File: src/rtl/uart_pkg.sv
// Shared UART definitions: receiver state encoding, data width and the
// bit-period helper used by both uart_rx and uart_tx.
package uart_pkg;

    localparam int DATA_BITS = 8;

    typedef enum logic [2:0] {
        ST_IDLE  = 3'd0,
        ST_START = 3'd1,
        ST_DATA  = 3'd2,
        ST_STOP  = 3'd3,
        ST_BREAK = 3'd4
    } uart_rx_state_t;

    // Whole clock cycles per serial bit; a zero baud rate yields 0 so the
    // caller's range check trips instead of a divide-by-zero.
    function automatic int unsigned calc_clks_per_bit(input int unsigned clk_hz,
                                                      input int unsigned baud);
        if (baud == 0) begin
            return 0;
        end
        return clk_hz / baud;
    endfunction

endpackage

File: src/rtl/uart_rx_sync.sv
// N-flop synchronizer for an asynchronous input; the reset value lets an
// idle-high line read as idle straight out of reset.
module uart_rx_sync #(
    parameter int   N         = 2,
    parameter logic RESET_VAL = 1'b1
) (
    input  logic i_clk,
    input  logic i_rst,
    input  logic i_d,
    output logic o_q
);

    generate
        if (N < 2) begin : g_bad_depth
            $error("uart_rx_sync: N must be at least 2");
        end
    endgenerate

    logic [N-1:0] r_sync;

    always_ff @(posedge i_clk) begin
        if (i_rst) begin
            r_sync <= {N{RESET_VAL}};
        end else begin
            r_sync <= {r_sync[N-2:0], i_d};
        end
    end

    assign o_q = r_sync[N-1];

endmodule

File: src/rtl/uart_rx.sv
// 8N1 UART receiver: mid-bit sampling, false-start rejection, framing-error
// detection and a break state that waits for the line to return high.
module uart_rx
    import uart_pkg::*;
#(
    parameter logic [23:0] baud_rate  = 24'd2000000,
    parameter logic [27:0] clock_freq = 28'd100000000
) (
    input  logic           uart_clock,
    input  logic           uart_reset,
    input  logic           uart_d_in,
    output logic [7:0]     uart_d_out,
    output logic           uart_rx_valid,
    output logic           uart_frame_error,
    output logic           uart_rx_busy,
    output uart_rx_state_t o_dbg_state
);

    localparam int unsigned CLKS_PER_BIT = calc_clks_per_bit(32'(clock_freq), 32'(baud_rate));
    localparam int unsigned HALF_BIT     = CLKS_PER_BIT / 2;
    localparam logic [23:0] LAST_TICK    = 24'(CLKS_PER_BIT - 1);
    localparam logic [23:0] HALF_TICK    = 24'(HALF_BIT - 1);
    localparam logic [3:0]  LAST_BIT     = 4'(DATA_BITS - 1);

    generate
        if (CLKS_PER_BIT < 4) begin : g_bad_ratio
            $error("uart_rx: clock_freq / baud_rate must be at least 4");
        end
    endgenerate

    logic w_rx_s;

    uart_rx_sync #(
        .N         (2),
        .RESET_VAL (1'b1)
    ) u_sync (
        .i_clk (uart_clock),
        .i_rst (uart_reset),
        .i_d   (uart_d_in),
        .o_q   (w_rx_s)
    );

    uart_rx_state_t r_state;
    logic [23:0]    r_clk_count;
    logic [3:0]     r_bit_count;
    logic [7:0]     r_shift;
    logic [7:0]     r_d_out;
    logic           r_valid;
    logic           r_frame_error;
    logic           r_busy;
    logic           r_load_pend;
    logic           r_err_pend;

    // The stop-bit verdict is latched into a pending flag so the FSM is
    // already back in Idle (ready for a back-to-back start bit) while the
    // result is published on the following edge.
    always_ff @(posedge uart_clock) begin
        if (uart_reset) begin
            r_state       <= ST_IDLE;
            r_clk_count   <= 24'd0;
            r_bit_count   <= 4'd0;
            r_shift       <= 8'h00;
            r_d_out       <= 8'h00;
            r_valid       <= 1'b0;
            r_frame_error <= 1'b0;
            r_busy        <= 1'b0;
            r_load_pend   <= 1'b0;
            r_err_pend    <= 1'b0;
        end else begin
            r_valid       <= r_load_pend;
            r_frame_error <= r_err_pend;
            r_load_pend   <= 1'b0;
            r_err_pend    <= 1'b0;
            if (r_load_pend) begin
                r_d_out <= r_shift;
            end

            case (r_state)
                ST_IDLE: begin
                    r_clk_count <= 24'd0;
                    if (!w_rx_s) begin
                        r_state <= ST_START;
                        r_busy  <= 1'b1;
                    end
                end

                ST_START: begin
                    if (r_clk_count == HALF_TICK) begin
                        r_clk_count <= 24'd0;
                        r_bit_count <= 4'd0;
                        if (!w_rx_s) begin
                            r_state <= ST_DATA;
                        end else begin
                            r_state <= ST_IDLE;
                            r_busy  <= 1'b0;
                        end
                    end else begin
                        r_clk_count <= r_clk_count + 24'd1;
                    end
                end

                ST_DATA: begin
                    if (r_clk_count == LAST_TICK) begin
                        r_clk_count <= 24'd0;
                        r_shift     <= {w_rx_s, r_shift[7:1]};
                        r_bit_count <= r_bit_count + 4'd1;
                        if (r_bit_count == LAST_BIT) begin
                            r_state <= ST_STOP;
                        end
                    end else begin
                        r_clk_count <= r_clk_count + 24'd1;
                    end
                end

                ST_STOP: begin
                    if (r_clk_count == LAST_TICK) begin
                        r_clk_count <= 24'd0;
                        if (w_rx_s) begin
                            r_load_pend <= 1'b1;
                            r_state     <= ST_IDLE;
                            r_busy      <= 1'b0;
                        end else begin
                            r_err_pend <= 1'b1;
                            r_state    <= ST_BREAK;
                        end
                    end else begin
                        r_clk_count <= r_clk_count + 24'd1;
                    end
                end

                ST_BREAK: begin
                    r_clk_count <= 24'd0;
                    if (w_rx_s) begin
                        r_state <= ST_IDLE;
                        r_busy  <= 1'b0;
                    end
                end

                default: begin
                    r_state     <= ST_IDLE;
                    r_clk_count <= 24'd0;
                    r_busy      <= 1'b0;
                end
            endcase
        end
    end

    assign uart_d_out       = r_d_out;
    assign uart_rx_valid    = r_valid;
    assign uart_frame_error = r_frame_error;
    assign uart_rx_busy     = r_busy;
    assign o_dbg_state      = r_state;

endmodule

File: config.mk
export PLATFORM = asap7
export DESIGN_NAME = uart_rx
export DESIGN_NICKNAME = d
export VERILOG_FILES = /design/src/rtl/uart_pkg.sv /design/src/rtl/uart_rx_sync.sv /design/src/rtl/uart_rx.sv
export SDC_FILE = /design/constraint.sdc
export NUM_CORES = 1
export LEC_CHECK = 0
export ABC_AREA = 1
export BUFFER_PORTS_ARGS = -buffer_cell BUFx3_ASAP7_75t_R
export CAP_MARGIN = 20
export CORE_UTILIZATION = 35
export CORNER = WC
export DETAILED_ROUTE_END_ITERATION = 8
export HOLD_SLACK_MARGIN = 6.0
export SYNTH_ARGS = -nofsm -noshare
export SYNTH_HDL_FRONTEND = slang
export SYNTH_HIERARCHICAL = 1
export SYNTH_MINIMUM_KEEP_SIZE = 0
export SYNTH_SLANG_ARGS = --single-unit
File: constraint.sdc
# times in ps, capacitances in fF
create_clock -name uart_clock -period 490 [get_ports uart_clock]
set_input_delay 49 -clock uart_clock [delete_from_list [all_inputs] [get_ports uart_clock]]
set_output_delay 49 -clock uart_clock [all_outputs]
set_load 2 [all_outputs]
======== Word level (Yosys, flattened, before mapping) ========
Index checks and enable logic that the tools add are counted.
storage, ports and cells
  bits in registers ....................... 54
  bits in latches ......................... 0
  RAM bits ................................ 0
  bits in read-only memories .............. 0
  input port bits ......................... 3
  output and inout port bits .............. 14
  logic and storage cells ................. 59
  memories ................................ 0
operators by class
  add/sub/neg operators ................... 2
  multipliers ............................. 0
  div/mod/pow operators ................... 0
  $lt $le $gt $ge ......................... 0
  eq/ne operators ......................... 13
  shift-type cells ........................ 0
  muxes and demuxes ....................... 22
  bitwise gates (word level) .............. 3
  reductions and logical operators ........ 8
operators by type and width
  operator                 count
  $mux W24                 2
  $pmux W24 S2             1
  $add A24 B1 Y24 const B  1
  $eq A24 B5 Y1 const B    1
  $eq A24 B6 Y1 const B    1
  $mux W3                  7
  $pmux W3 S5              1
  $ne A2 B2 Y1 const B     5
  $mux W4                  2
  $pmux W4 S2              1
  $eq A3 B2 Y1 const B     2
  $mux W1                  6
  $reduce_and A6 Y1        1
  $pmux W1 S5              1
  $add A4 B1 Y4 const B    1
  $eq A4 B3 Y1 const B     1
  $reduce_and A4 Y1        1
  $eq A3 B1 Y1 const B     1
  $eq A3 B3 Y1 const B     1
  $logic_not A3 Y1         1
  $not A1 Y1               3
  $reduce_and A3 Y1        1
  $reduce_or A3 Y1         1
  $mux W2                  1
  other kinds (4)          4

======== Depth between registers and ports, before layout ========
Gate-level depths: netlist (run 1).
  depth after elaboration ................. 4
  gate-level depth with buffers ........... 10
  gate-level depth less buffers ........... 10

======== Hierarchy ========
Netlist (run 1), hierarchy kept.
by module, submodules not included
  module        instances  cells an instance  area each (µm²)  sequential area each (µm²)
  uart_rx       1          359                46.160           15.163
  uart_rx_sync  1          7                  1.021            0.583

======== Least setup slack after synthesis (run 1) ========
OpenSTA, ideal clock, no wires.
  path type ............................... reg-to-reg
  from .................................... reg r_clk_count[15]
  to ...................................... reg r_clk_count[19]
  library setup time ...................... 30.0 ps
  arrival time ............................ 416.7 ps
  required time ........................... 460.0 ps
  setup slack ............................. 43.3 ps
  stages on the path, launching flop included .. 9
  path buffers ............................ 1
  clock period less this slack ............ 446.7 ps
  path through ............................ DFFHQNx1 > NAND2x1 > NOR2x2 > NAND2x2 > NOR2x2 > AOI21x1 > OAI21x1 > BUFx12f > AOI21x1
on the way
  longest elaborated chain between the ends .. 3
  elaborated cells on any way between the ends .. 6
  those cells by class .................... add/sub (1); eq/ne (2); mux (3)
ends and longest elaborated chain
  element                                        line                                           source
  from (decl)                                    uart_rx.sv:44                                  logic [23:0] r_clk_count;
  from (signal assigned)                         uart_rx.sv:98                                  r_clk_count <= r_clk_count + 24'd1;
  from (signal assigned)                         uart_rx.sv:111                                 r_clk_count <= r_clk_count + 24'd1;
  from (signal assigned)                         uart_rx.sv:127                                 r_clk_count <= r_clk_count + 24'd1;
  $add A24 B1 Y24, or another cell as far along  uart_rx.sv:98, uart_rx.sv:111, uart_rx.sv:127
  $mux W24 (on tied branches)                    uart_rx.sv:88, uart_rx.sv:103, uart_rx.sv:116
  $pmux W24 S2 *                                 uart_rx.sv:78                                  case (r_state)
Every way passes the cells marked *; elsewhere a longest branch is shown, timed or not.
A chain may end at the register's enable or synchronous reset.

======== Final worst setup path (run 1) ========
  from .................................... reg r_clk_count[11]
  to ...................................... reg r_shift[3]
on the way
  longest elaborated chain between the ends .. 2
ends and longest elaborated chain
  element                      line            source
  $eq A24 B6 Y1                uart_rx.sv:103  if (r_clk_count == LAST_TICK) begin
  $reduce_and A2 Y1 (no line)  -
  to (signal assigned)         uart_rx.sv:105  r_shift <= {w_rx_s, r_shift[7:1]};
  to (decl)                    uart_rx.sv:46   logic [7:0] r_shift;
No other way between the ends.

==> results of run 1 <==
## flip-flops by register name (all words and copies together), names as in the netlist
signal,count
r_load_pend,1
u_sync/r_sync,2
uart_frame_error,1
uart_d_out,8
r_err_pend,1
r_clk_count,24
uart_rx_valid,1
r_bit_count,4
uart_rx_busy,1
r_shift,8
o_dbg_state,3
## cells in the mapped netlist
| cell | number | area share |
|---|---|---|
| XOR2x2 | 8 | 0.027 |
| NOR2x1 | 38 | 0.070 |
| NOR3x2 | 4 | 0.025 |
| NAND2x1 | 41 | 0.076 |
| AND4x1 | 4 | 0.0087 |
| AND2x2 | 19 | 0.035 |
| NOR3x1 | 1 | 0.0034 |
| AND4x2 | 1 | 0.0025 |
| DFFHQNx1 | 54 | 0.33 |
| BUFx2 | 13 | 0.020 |
| AND3x1 | 8 | 0.015 |
| OAI21x1 | 17 | 0.042 |
| AO21x1 | 5 | 0.0093 |
| AOI21x1 | 21 | 0.052 |
| AOI211x1 | 1 | 0.0037 |
| XNOR2x2 | 6 | 0.020 |
| OA211x2 | 8 | 0.020 |
| OR4x2 | 1 | 0.0025 |
| NAND2x2 | 11 | 0.034 |
| OR3x1 | 3 | 0.0056 |
| INVx2 | 4 | 0.0049 |
| BUFx6f | 3 | 0.0093 |
| OR4x1 | 1 | 0.0022 |
| OA21x2 | 10 | 0.022 |
| NAND3x1 | 10 | 0.034 |
| NOR2x2 | 20 | 0.062 |
| BUFx12f | 2 | 0.011 |
| BUFx3 | 1 | 0.0019 |
| INVx1 | 51 | 0.047 |
## logic make-up after synthesis
logic type / Yosys count
buffers and inverters: 74
flip-flops: 54
XOR/XNOR: 14
AO/OA/AOI/OAI: 62
AND/OR/NAND/NOR: 162
## worst max-delay path, delay by kind of cell (launching register included)
kind,cells,cell delay [ps]
simple gates,6,219
flops,1,111
buf+inv,1,64
compound gates,1,32
## power by group through the flow
stage | clock [mW] | combinational, mW | sequential [mW]
finish | 0.0558 | 0.0105 | 0.103
CTS | 0.0571 | 0.0105 | 0.103
global route | 0.0597 | 0.0111 | 0.103
floorplan | 0 | 0.00869 | 0.107
global placement | 0 | 0.0103 | 0.107
detailed placement | 0 | 0.0104 | 0.107
## area by class of cell
type / count / area [um^2]
timing repair buffer: 43 / 3.44
clock inverter: 3 / 0.744
clock buffer: 5 / 0.510
fill: 669 / 78.7
multi-input combinational: 238 / 27.0
inverter: 55 / 2.46
sequential: 54 / 15.7
tap: 84 / 2.45
## cells in the final DEF (no fill, tap or decap), types with 2 or more instances in the layout
master	netlist	final
AOI21x1	21	21
NAND2x2	11	11
OA211x2	8	8
AND3x1	8	8
OR3x1	3	3
NOR2x2	20	20
DFFHQNx1	54	54
OA21x2	10	10
XOR2x2	8	8
INVx1	51	51
XNOR2x2	6	6
NAND2x1	41	41
AND4x1	4	4
BUFx4	0	5
NAND3x1	10	10
BUFx3	1	16
OAI21x1	17	17
NOR2x1	38	38
AO21x1	5	5
INVx2	4	4
CKINVDCx5p33	0	2
NOR3x2	4	4
AND2x2	19	19
BUFx2	13	26
## worst max path at each step
stage | cells past startpoint | slack [ps] | to
after floorplan | 8 | 43 | r_clk_count[19]$_SDFF_PP0_
after global placement | 8 | 57 | r_shift[3]$_SDFFE_PP0P_
after detailed placement | 8 | 47 | r_shift[4]$_SDFFE_PP0P_
after CTS | 8 | 41 | r_shift[3]$_SDFFE_PP0P_
after global routing | 8 | 19 | r_shift[4]$_SDFFE_PP0P_
final | 8 | 43 | r_shift[3]$_SDFFE_PP0P_
## per-layer routing
layer | part of all wire | vias up
M7 | 0 | -
M6 | 0 | 0
M5 | 0.016 | 0
M4 | 0.045 | 13
M3 | 0.49 | 59
M2 | 0.44 | 1474
M1 | - | 1192
==> impl_metrics.toml, run 1 <==
[sta]
slew_headroom = 0.323
fin_hold_ws_ps = 9.34
min_period_ps = 447
setup_viol = 0
finalHoldViolCount = 0
max_freq_mhz = 2240
slew_violations = 0
tns_ps = 0
rsz0062_at_grt = "false"
postLayoutSetupSlackWorst_ps = 42.9
worst_pin_slew_ps = 217
fin_skew_ps = 8.31
fin_crit_sh = 0.913

[power]
swShare = 0.262
clock_power_share = 0.330
leakage_nw = 676
power.total_uw = 169
internal_power_uw = 124
pwr-share-comb = 0.062
power.switching_uw = 44.3
power_density_nw_per_um2 = 3230
ir_drop_v = 0.00121
p_seq_frac = 0.608

[drt]
vias_per_cell = 5.68
wl_per_cell_um = 1.39
wl_m2_um = 296
route.vias.total = 2738
wl_m4_um = 30
wl_m3_um = 332
drc_errors = 0
drt-initial-drc-count = 45
drt_wl_total_um = 671
dr.pass1.iters = 3
postRouteAntennaNets = 0

[final_layout]
stdcell_area_um2 = 52.3
drive_gt1_frac = 0.359
fin_cells = 482
nets = 400
utilization = 0.399
area_growth_syn_to_layout_pct = 10.9
diodes = 0

[placement]
io_buffers = 16
preCtsSetupSlack_ps = 47.2
placed_area_um2 = 50.9
place_inst = 472
post-dp-hpwl_um = 530
place_congestion = 0.507

[die]
fp.dieH_um = 13.6
die_x_um = 13.6
initial_core_util = 0.360
die-area_um2 = 185
fp-row-count = 42
io_pins = 17
core_um2 = 131

[clock_network]
clk_pin_slew_ps = 50
cts_sinks = 54
cts_root_buf = "BUFx4"
clock_latency_ps = 90
holdBufCountCts = 1
postCtsSetupBuffers = 0
cts_tree = "built"
ctsHtreeMaxLevel = 2
numCtsBuffers = 5
post_cts_resized = 0
clockBufferDepth = 2

[global_route]
m3_usage = 0.0996
grt_pass1_vias = 2718
grt_pass1_wl_um = 1170
top_usage_layer = "M2"
overflow = 0
grt_start_max_net_pins = 25
grt.total_usage = 0.0489
grt_use_m2 = 0.112
m4_usage = 0.0153

[setup_path]
cpPeakStageDelay_ps = 111
end_kind = "register"
cp_common_cell = "NAND2x2"
critPathKind = "register to register"
reg2reg_depth = 8
worstPathCellList = "NAND2x2 -> NOR2x1 -> NAND2x2 -> NOR2x2 -> NAND2x2 -> NOR2x1 -> BUFx2 -> OA21x2"
reg2reg_slack_ps = 43
startpoint_type = "register"
r2r_start = "r_clk_count[11]$_SDFF_PP0_"
path_max_fanout = 15
crit_required_ps = 561
rr_endpoint = "r_shift[3]$_SDFFE_PP0P_"
cp_slowest_cell = "DFFHQNx1"
cp-startpoint = "r_clk_count[11]$_SDFF_PP0_"
arrival_ps = 518

[synth]
synth_adder_area_share = 0
synth-compound-area-share = 0.148
syn_area_per_cell_um2 = 0.129
yosys.area_share.simple = 0.376
synth_comb_area_leader = "simple AND/OR/NAND/NOR gates"
synthXorXnorAreaFrac = 0.0476
ys_seq_area_frac = 0.334
synth_cell_types = 29
synth.net_count = 369
syn-cell-area_um2 = 47.2
ys_ff_latch = 54
synth_warnings = 33
postSynthCellCount = 366

[min_path]
hold_path_startpoint = "uart_reset"
whs_path_depth = 2
hold_end = "r_bit_count[1]$_SDFFE_PP0P_"
hold_class = "input pin to register"

[outcome]
status = "complete, no violations"

[run]
max-cap-violations = 0
Power figures use the tool's default switching activity.
==> run 2: changes to the inputs <==
Settings changed: ABC_AREA 1 to default.
==> impl_metrics.toml, run 2 <==
[clock_network]
ctsHtreeMaxLevel = 2
clk_pin_slew_ps = 80
cts_sinks = 54
clock_latency_ps = 90
cts_root_buf = "BUFx2"
clockBufferDepth = 2
postCtsSetupBuffers = 0
numCtsBuffers = 5
cts_tree = "built"

[global_route]
grt_start_max_net_pins = 25
grt_pass1_wl_um = 957
top_usage_layer = "M2"
grt_use_m2 = 0.113
overflow = 0
m3_usage = 0.0854
grt.total_usage = 0.0459
m4_usage = 0.0152
grt_pass1_vias = 2277

[synth]
synth_warnings = 33
async_reset_ff_frac = 0
yosysMostFrequentCell = "DFFHQNx1"
syn_area_per_cell_um2 = 0.128
synthFlopType = "DFFHQNx1"
synth_common_cells = "54 x DFFHQNx1, 36 x NAND2x1, 30 x BUFx2, 29 x INVx1, 21 x AND3x1"
synth_area_leader_cell = "DFFHQNx1"
synth.net_count = 303
postSynthCellCount = 300
syn-cell-area_um2 = 38.3
ys_seq_area_frac = 0.411
synth_cell_types = 32
synth_top_area_frac = 0.411
synth_area_leaders = "DFFHQNx1 41%, NAND2x1 8.2%, BUFx2 5.7%"
ys_ff_latch = 54

[setup_path]
reg2reg_slack_ps = 15
cp_slowest_cell = "AND5x1"
crit_required_ps = 581
cp-startpoint = "r_clk_count[1]$_SDFF_PP0_"
arrival_ps = 566
cpPeakStageDelay_ps = 96
end_kind = "register"
r2r_start = "r_clk_count[1]$_SDFF_PP0_"
rr_endpoint = "r_clk_count[23]$_SDFF_PP0_"
startpoint_type = "register"
path_max_fanout = 24
worstPathCellList = "BUFx2 -> AND4x1 -> AND5x1 -> AOI211x1 -> OA21x2 -> AND2x2"
critPathKind = "register to register"
reg2reg_depth = 6

[final_layout]
largest_reg_flops = 24
diodes = 0
drive_gt1_frac = 0.340
final_cell_mix = "54 x DFFHQNx1, 36 x NAND2x1, 29 x INVx1, 28 x BUFx2, 21 x AND3x1"
n_fill_cell = 517
largest-register = "r_clk_count"
multi_input_comb_area_um2 = 18.5
fin_cells = 388
seqCellArea_um2 = 15.7
final_common_cell = "DFFHQNx1"
nets = 314
area_growth_syn_to_layout_pct = 9.41

[die]
core_um2 = 107
die_x_um = 12.5
die-area_um2 = 155
initial_core_util = 0.358
fp.dieH_um = 12.5
fp-row-count = 38
io_pins = 17

[drt]
postRouteAntennaNets = 0
vias_per_cell = 6.16
dr.pass1.iters = 3
drt_wl_total_um = 547
drt-initial-drc-count = 64
wl_per_cell_um = 1.41
drc_errors = 0
route.vias.total = 2391

[sta]
setup_viol = 0
fin_skew_ps = 12.7
slew_headroom = 0.337
max_freq_mhz = 2100
slew_violations = 0
finalHoldViolCount = 0
tns_ps = 0
rsz0062_at_grt = "false"
fin_crit_sh = 0.970
worst_pin_slew_ps = 212
min_period_ps = 475

[power]
power_density_nw_per_um2 = 4790
leakage_nw = 579
ir_drop_v = 0.00177

[min_path]
hold_class = "input pin to register"
hold_path_startpoint = "uart_reset"
hold_end = "u_sync/r_sync[1]$_SDFF_PP1_"
whs_path_depth = 5

[placement]
io_buffers = 16
place_inst = 375
post-dp-hpwl_um = 389
place_congestion = 0.520

[outcome]
status = "complete, no violations"

[run]
max-cap-violations = 0
## run 2: layout make-up
type,count,share of cell area
inverter,30,0.0317
multi-input combinational,181,0.441
clock inverter,1,0.00278
sequential,54,0.376
timing repair buffer,39,0.0734
tap,76,0.0529
clock buffer,7,0.0219
## run 2: report_power, final
part | internal (mW) | total, mW | switching, mW
Sequential | 0.106 | 0.108 | 0.00167
Combinational | 0.0133 | 0.0311 | 0.0174
Clock | 0.0286 | 0.0618 | 0.0333
Total | 0.148 | 0.201 | 0.0524
## run 2: worst max path at each step
stage,endpoint,cells past startpoint
6_report,r_clk_count[23]$_SDFF_PP0_,6
5_1_grt,r_shift[4]$_SDFFE_PP0P_,6
4_1_cts,r_clk_count[15]$_SDFF_PP0_,6
3_5_place_dp,r_clk_count[15]$_SDFF_PP0_,6
3_3_place_gp,r_clk_count[15]$_SDFF_PP0_,6
2_1_floorplan,r_clk_count[16]$_SDFF_PP0_,7
## run 2: timing repair
item                                    CTS  global route
endpoints found under the hold margin     7             0
hold buffers                              5             0
resized for setup                         0             1
endpoints found under the setup margin    0             2
## run 2: metal layers
layer | up-vias | part of all wire | wire [um]
M1 | 1032 | - | -
M2 | 1285 | 0.47 | 256
M3 | 61 | 0.45 | 247
M4 | 13 | 0.053 | 29
M5 | 0 | 0.024 | 13
M6 | 0 | 0 | 0
M7 | - | 0 | 0
## run 2: logic make-up (layout without fill, tap and decap cells)
group	count (synthesis)	count (layout)	share of synthesized area
xor gates and xnor gates	6	6	0.0251
AOI/OAI and AO/OA	43	43	0.134
DFF	54	54	0.411
and+or+nand+nor	132	132	0.323
buffers and inverters	65	77	0.106
## run 2: per-stage QoR
stage                     utilization  area, um^2  hold slack (ps)  total power [mW]  worst slack, ps
after CTS                       0.392        41.9             25.9             0.203             3.03
after floorplan                     -        38.3             49.0             0.139            -4.58
after global routing            0.392        41.9             21.1             0.208           0.0583
after global placement          0.379        40.5             71.8             0.143             22.4
after detailed placement        0.379        40.5             72.9             0.143             16.7
final                           0.392        41.9             28.8             0.201             14.6
## run 2: worst max-delay path, delay by kind of cell, from the launching register on
family | cells | cell delay (ps)
buffers and inverters | 1 | 44
flip-flops | 1 | 94
AND/OR/NAND/NOR | 3 | 199
AO/OA/AOI/OAI | 2 | 131
==> run 3: changes to the inputs <==
Settings changed: SYNTH_HIERARCHICAL 1 to default, SYNTH_MINIMUM_KEEP_SIZE 0 to default.
==> impl_metrics.toml, run 3 <==
[run]
max-cap-violations = 0

[final_layout]
diodes = 0
final_cell_mix = "54 x DFFHQNx1, 39 x BUFx2, 34 x INVx1, 33 x NAND2x1, 23 x AND3x1"
final_common_cell = "DFFHQNx1"
multi_input_comb_area_um2 = 16.9
utilization = 0.409
nets = 317
seqCellArea_um2 = 15.7
stdcell_area_um2 = 41.5
drive_gt1_frac = 0.362
n_fill_cell = 495
largest-register = "r_clk_count"
largest_reg_flops = 24
area_growth_syn_to_layout_pct = 13.7

[synth]
syn_area_per_cell_um2 = 0.127
yosys.area_share.simple = 0.304
synth_adder_area_share = 0
synth_area_leader_cell = "DFFHQNx1"
syn-cell-area_um2 = 36.5
synth_top_area_frac = 0.431
yosysMostFrequentCell = "DFFHQNx1"
synth_cell_types = 28
synth_area_leaders = "DFFHQNx1 43%, NAND2x1 7.9%, OA211x2 5.8%"
postSynthCellCount = 287
synth.net_count = 290
async_reset_ff_frac = 0
synth_comb_area_leader = "simple AND/OR/NAND/NOR gates"
ys_ff_latch = 54
synth-compound-area-share = 0.129
synth_warnings = 1
ys_seq_area_frac = 0.431
synthFlopType = "DFFHQNx1"
synth_common_cells = "54 x DFFHQNx1, 34 x INVx1, 33 x NAND2x1, 28 x BUFx2, 23 x AND3x1"
synthXorXnorAreaFrac = 0.0308

[drt]
postRouteAntennaNets = 0
drt-initial-drc-count = 61
dr.pass1.iters = 2
route.vias.total = 2346
drc_errors = 0
vias_per_cell = 6.03
wl_per_cell_um = 1.39
drt_wl_total_um = 542

[clock_network]
clock_latency_ps = 91
numCtsBuffers = 5
cts_root_buf = "BUFx2"
cts_tree = "built"
clk_pin_slew_ps = 81
ctsHtreeMaxLevel = 2
cts_sinks = 54
clockBufferDepth = 2

[sta]
worst_pin_slew_ps = 213
rsz0062_at_grt = "false"
slew_violations = 0
slew_headroom = 0.333
max_freq_mhz = 2080
min_period_ps = 480
tns_ps = 0
fin_crit_sh = 0.979
fin_skew_ps = 10.9
finalHoldViolCount = 0
setup_viol = 0

[die]
io_pins = 17
initial_core_util = 0.360
core_um2 = 101
fp.dieH_um = 12.2
die-area_um2 = 149
die_x_um = 12.2
fp-row-count = 37

[global_route]
grt_pass1_vias = 2193
overflow = 0
grt.total_usage = 0.0462
grt_start_max_net_pins = 22
grt_pass1_wl_um = 938

[setup_path]
end_kind = "register"
reg2reg_depth = 6
path_max_fanout = 4
arrival_ps = 551
startpoint_type = "register"
crit_required_ps = 561
critPathKind = "register to register"

[placement]
place_congestion = 0.519
io_buffers = 16
post-dp-hpwl_um = 396
placed_area_um2 = 39.6

[power]
power_density_nw_per_um2 = 4110
ir_drop_v = 0.00134
power.total_uw = 170
leakage_nw = 583

[min_path]
hold_class = "input pin to register"
whs_path_depth = 4

[outcome]
status = "complete, no violations"
[run 3: cell count changes after synthesis, sizes merged, moves of 2 or more]
cell,previous run,this run
AO21,1,5
OR3,14,11
OA21,9,4
NAND2,37,33
AND4,12,10
AOI211,2,0
AND2,13,11
OAI21,4,6
BUF,35,30
INV,30,35
OR2,7,10
[run 3: metrics by stage]
stage | setup WS, ps | cells | hold slack [ps]
6_report | 10.3 | 389 | 27.3
5_1_grt | 3.70 | 389 | 23.1
4_1_cts | 7.58 | 384 | 7.73
3_5_place_dp | 24.6 | 372 | 69.6
3_3_place_gp | 29.5 | 372 | 68.8
2_1_floorplan | -37.0 | 287 | 65.4
[run 3: layout make-up]
cell class / count / share of cell area
clock buffers: 6 / 0.0193
well taps: 74 / 0.0520
repair buffers: 50 / 0.0935
clock inverters: 2 / 0.0102
multi-input cells: 168 / 0.408
inverters: 35 / 0.0373
flip-flops and latches: 54 / 0.380
[run 3: worst max-delay path, stage by stage, from the launching register on]
cell      delay, ps
DFFHQNx1         97
OR5x1            84
OR3x2            57
OR3x2            61
OR4x1            75
XOR2x2           59
AND2x4           26
[run 3: cells by family after synthesis]
kind of cell / after synthesis
and+or+nand+nor: 120
buffers and inverters: 65
DFF: 54
AOI/OAI and AO/OA: 41
xor gates and xnor gates: 7
[run 3: final timing paths]
| kind | startpoint | end | slack (ps) |
|---|---|---|---|
| worst min-delay path | uart_d_in | u_sync.r_sync[0]$_SDFF_PP1_ | 27 |
| worst min register to register | u_sync.r_sync[0]$_SDFF_PP1_ | u_sync.r_sync[1]$_SDFF_PP1_ | 67 |
| worst max-delay path | r_clk_count[4]$_SDFF_PP0_ | r_clk_count[20]$_SDFF_PP0_ | 10 |
| worst max register to register | r_clk_count[4]$_SDFF_PP0_ | r_clk_count[20]$_SDFF_PP0_ | 10 |
[run 3: repair_timing]
item	4_1_cts	5_1_grt
hold buffers	4	1
setup buffers	0	4
hold endpoints to repair	7	1
gates resized for setup	0	0
endpoints found under the setup margin	0	2
[run 3: routing by layer]
layer / wire length, um / global-route usage / vias to the layer above / part of all wire
M3: 250 / 0.0867 / 71 / 0.46
M4: 28 / 0.0139 / 13 / 0.052
M2: 253 / 0.115 / 1258 / 0.47
M1: - / - / 1004 / -
M7: 0 / 0 / - / 0
M5: 9 / 0.0108 / 0 / 0.017
M6: 0 / 0 / 0 / 0
[run 3: power by group]
group	leakage, nW	total [mW]	internal [mW]	switching, mW
combinational	428	0.00515	0.00213	0.00260
clock	18.0	0.0621	0.0269	0.0352
sequential	137	0.103	0.103	0.000298
total	583	0.170	0.132	0.0381
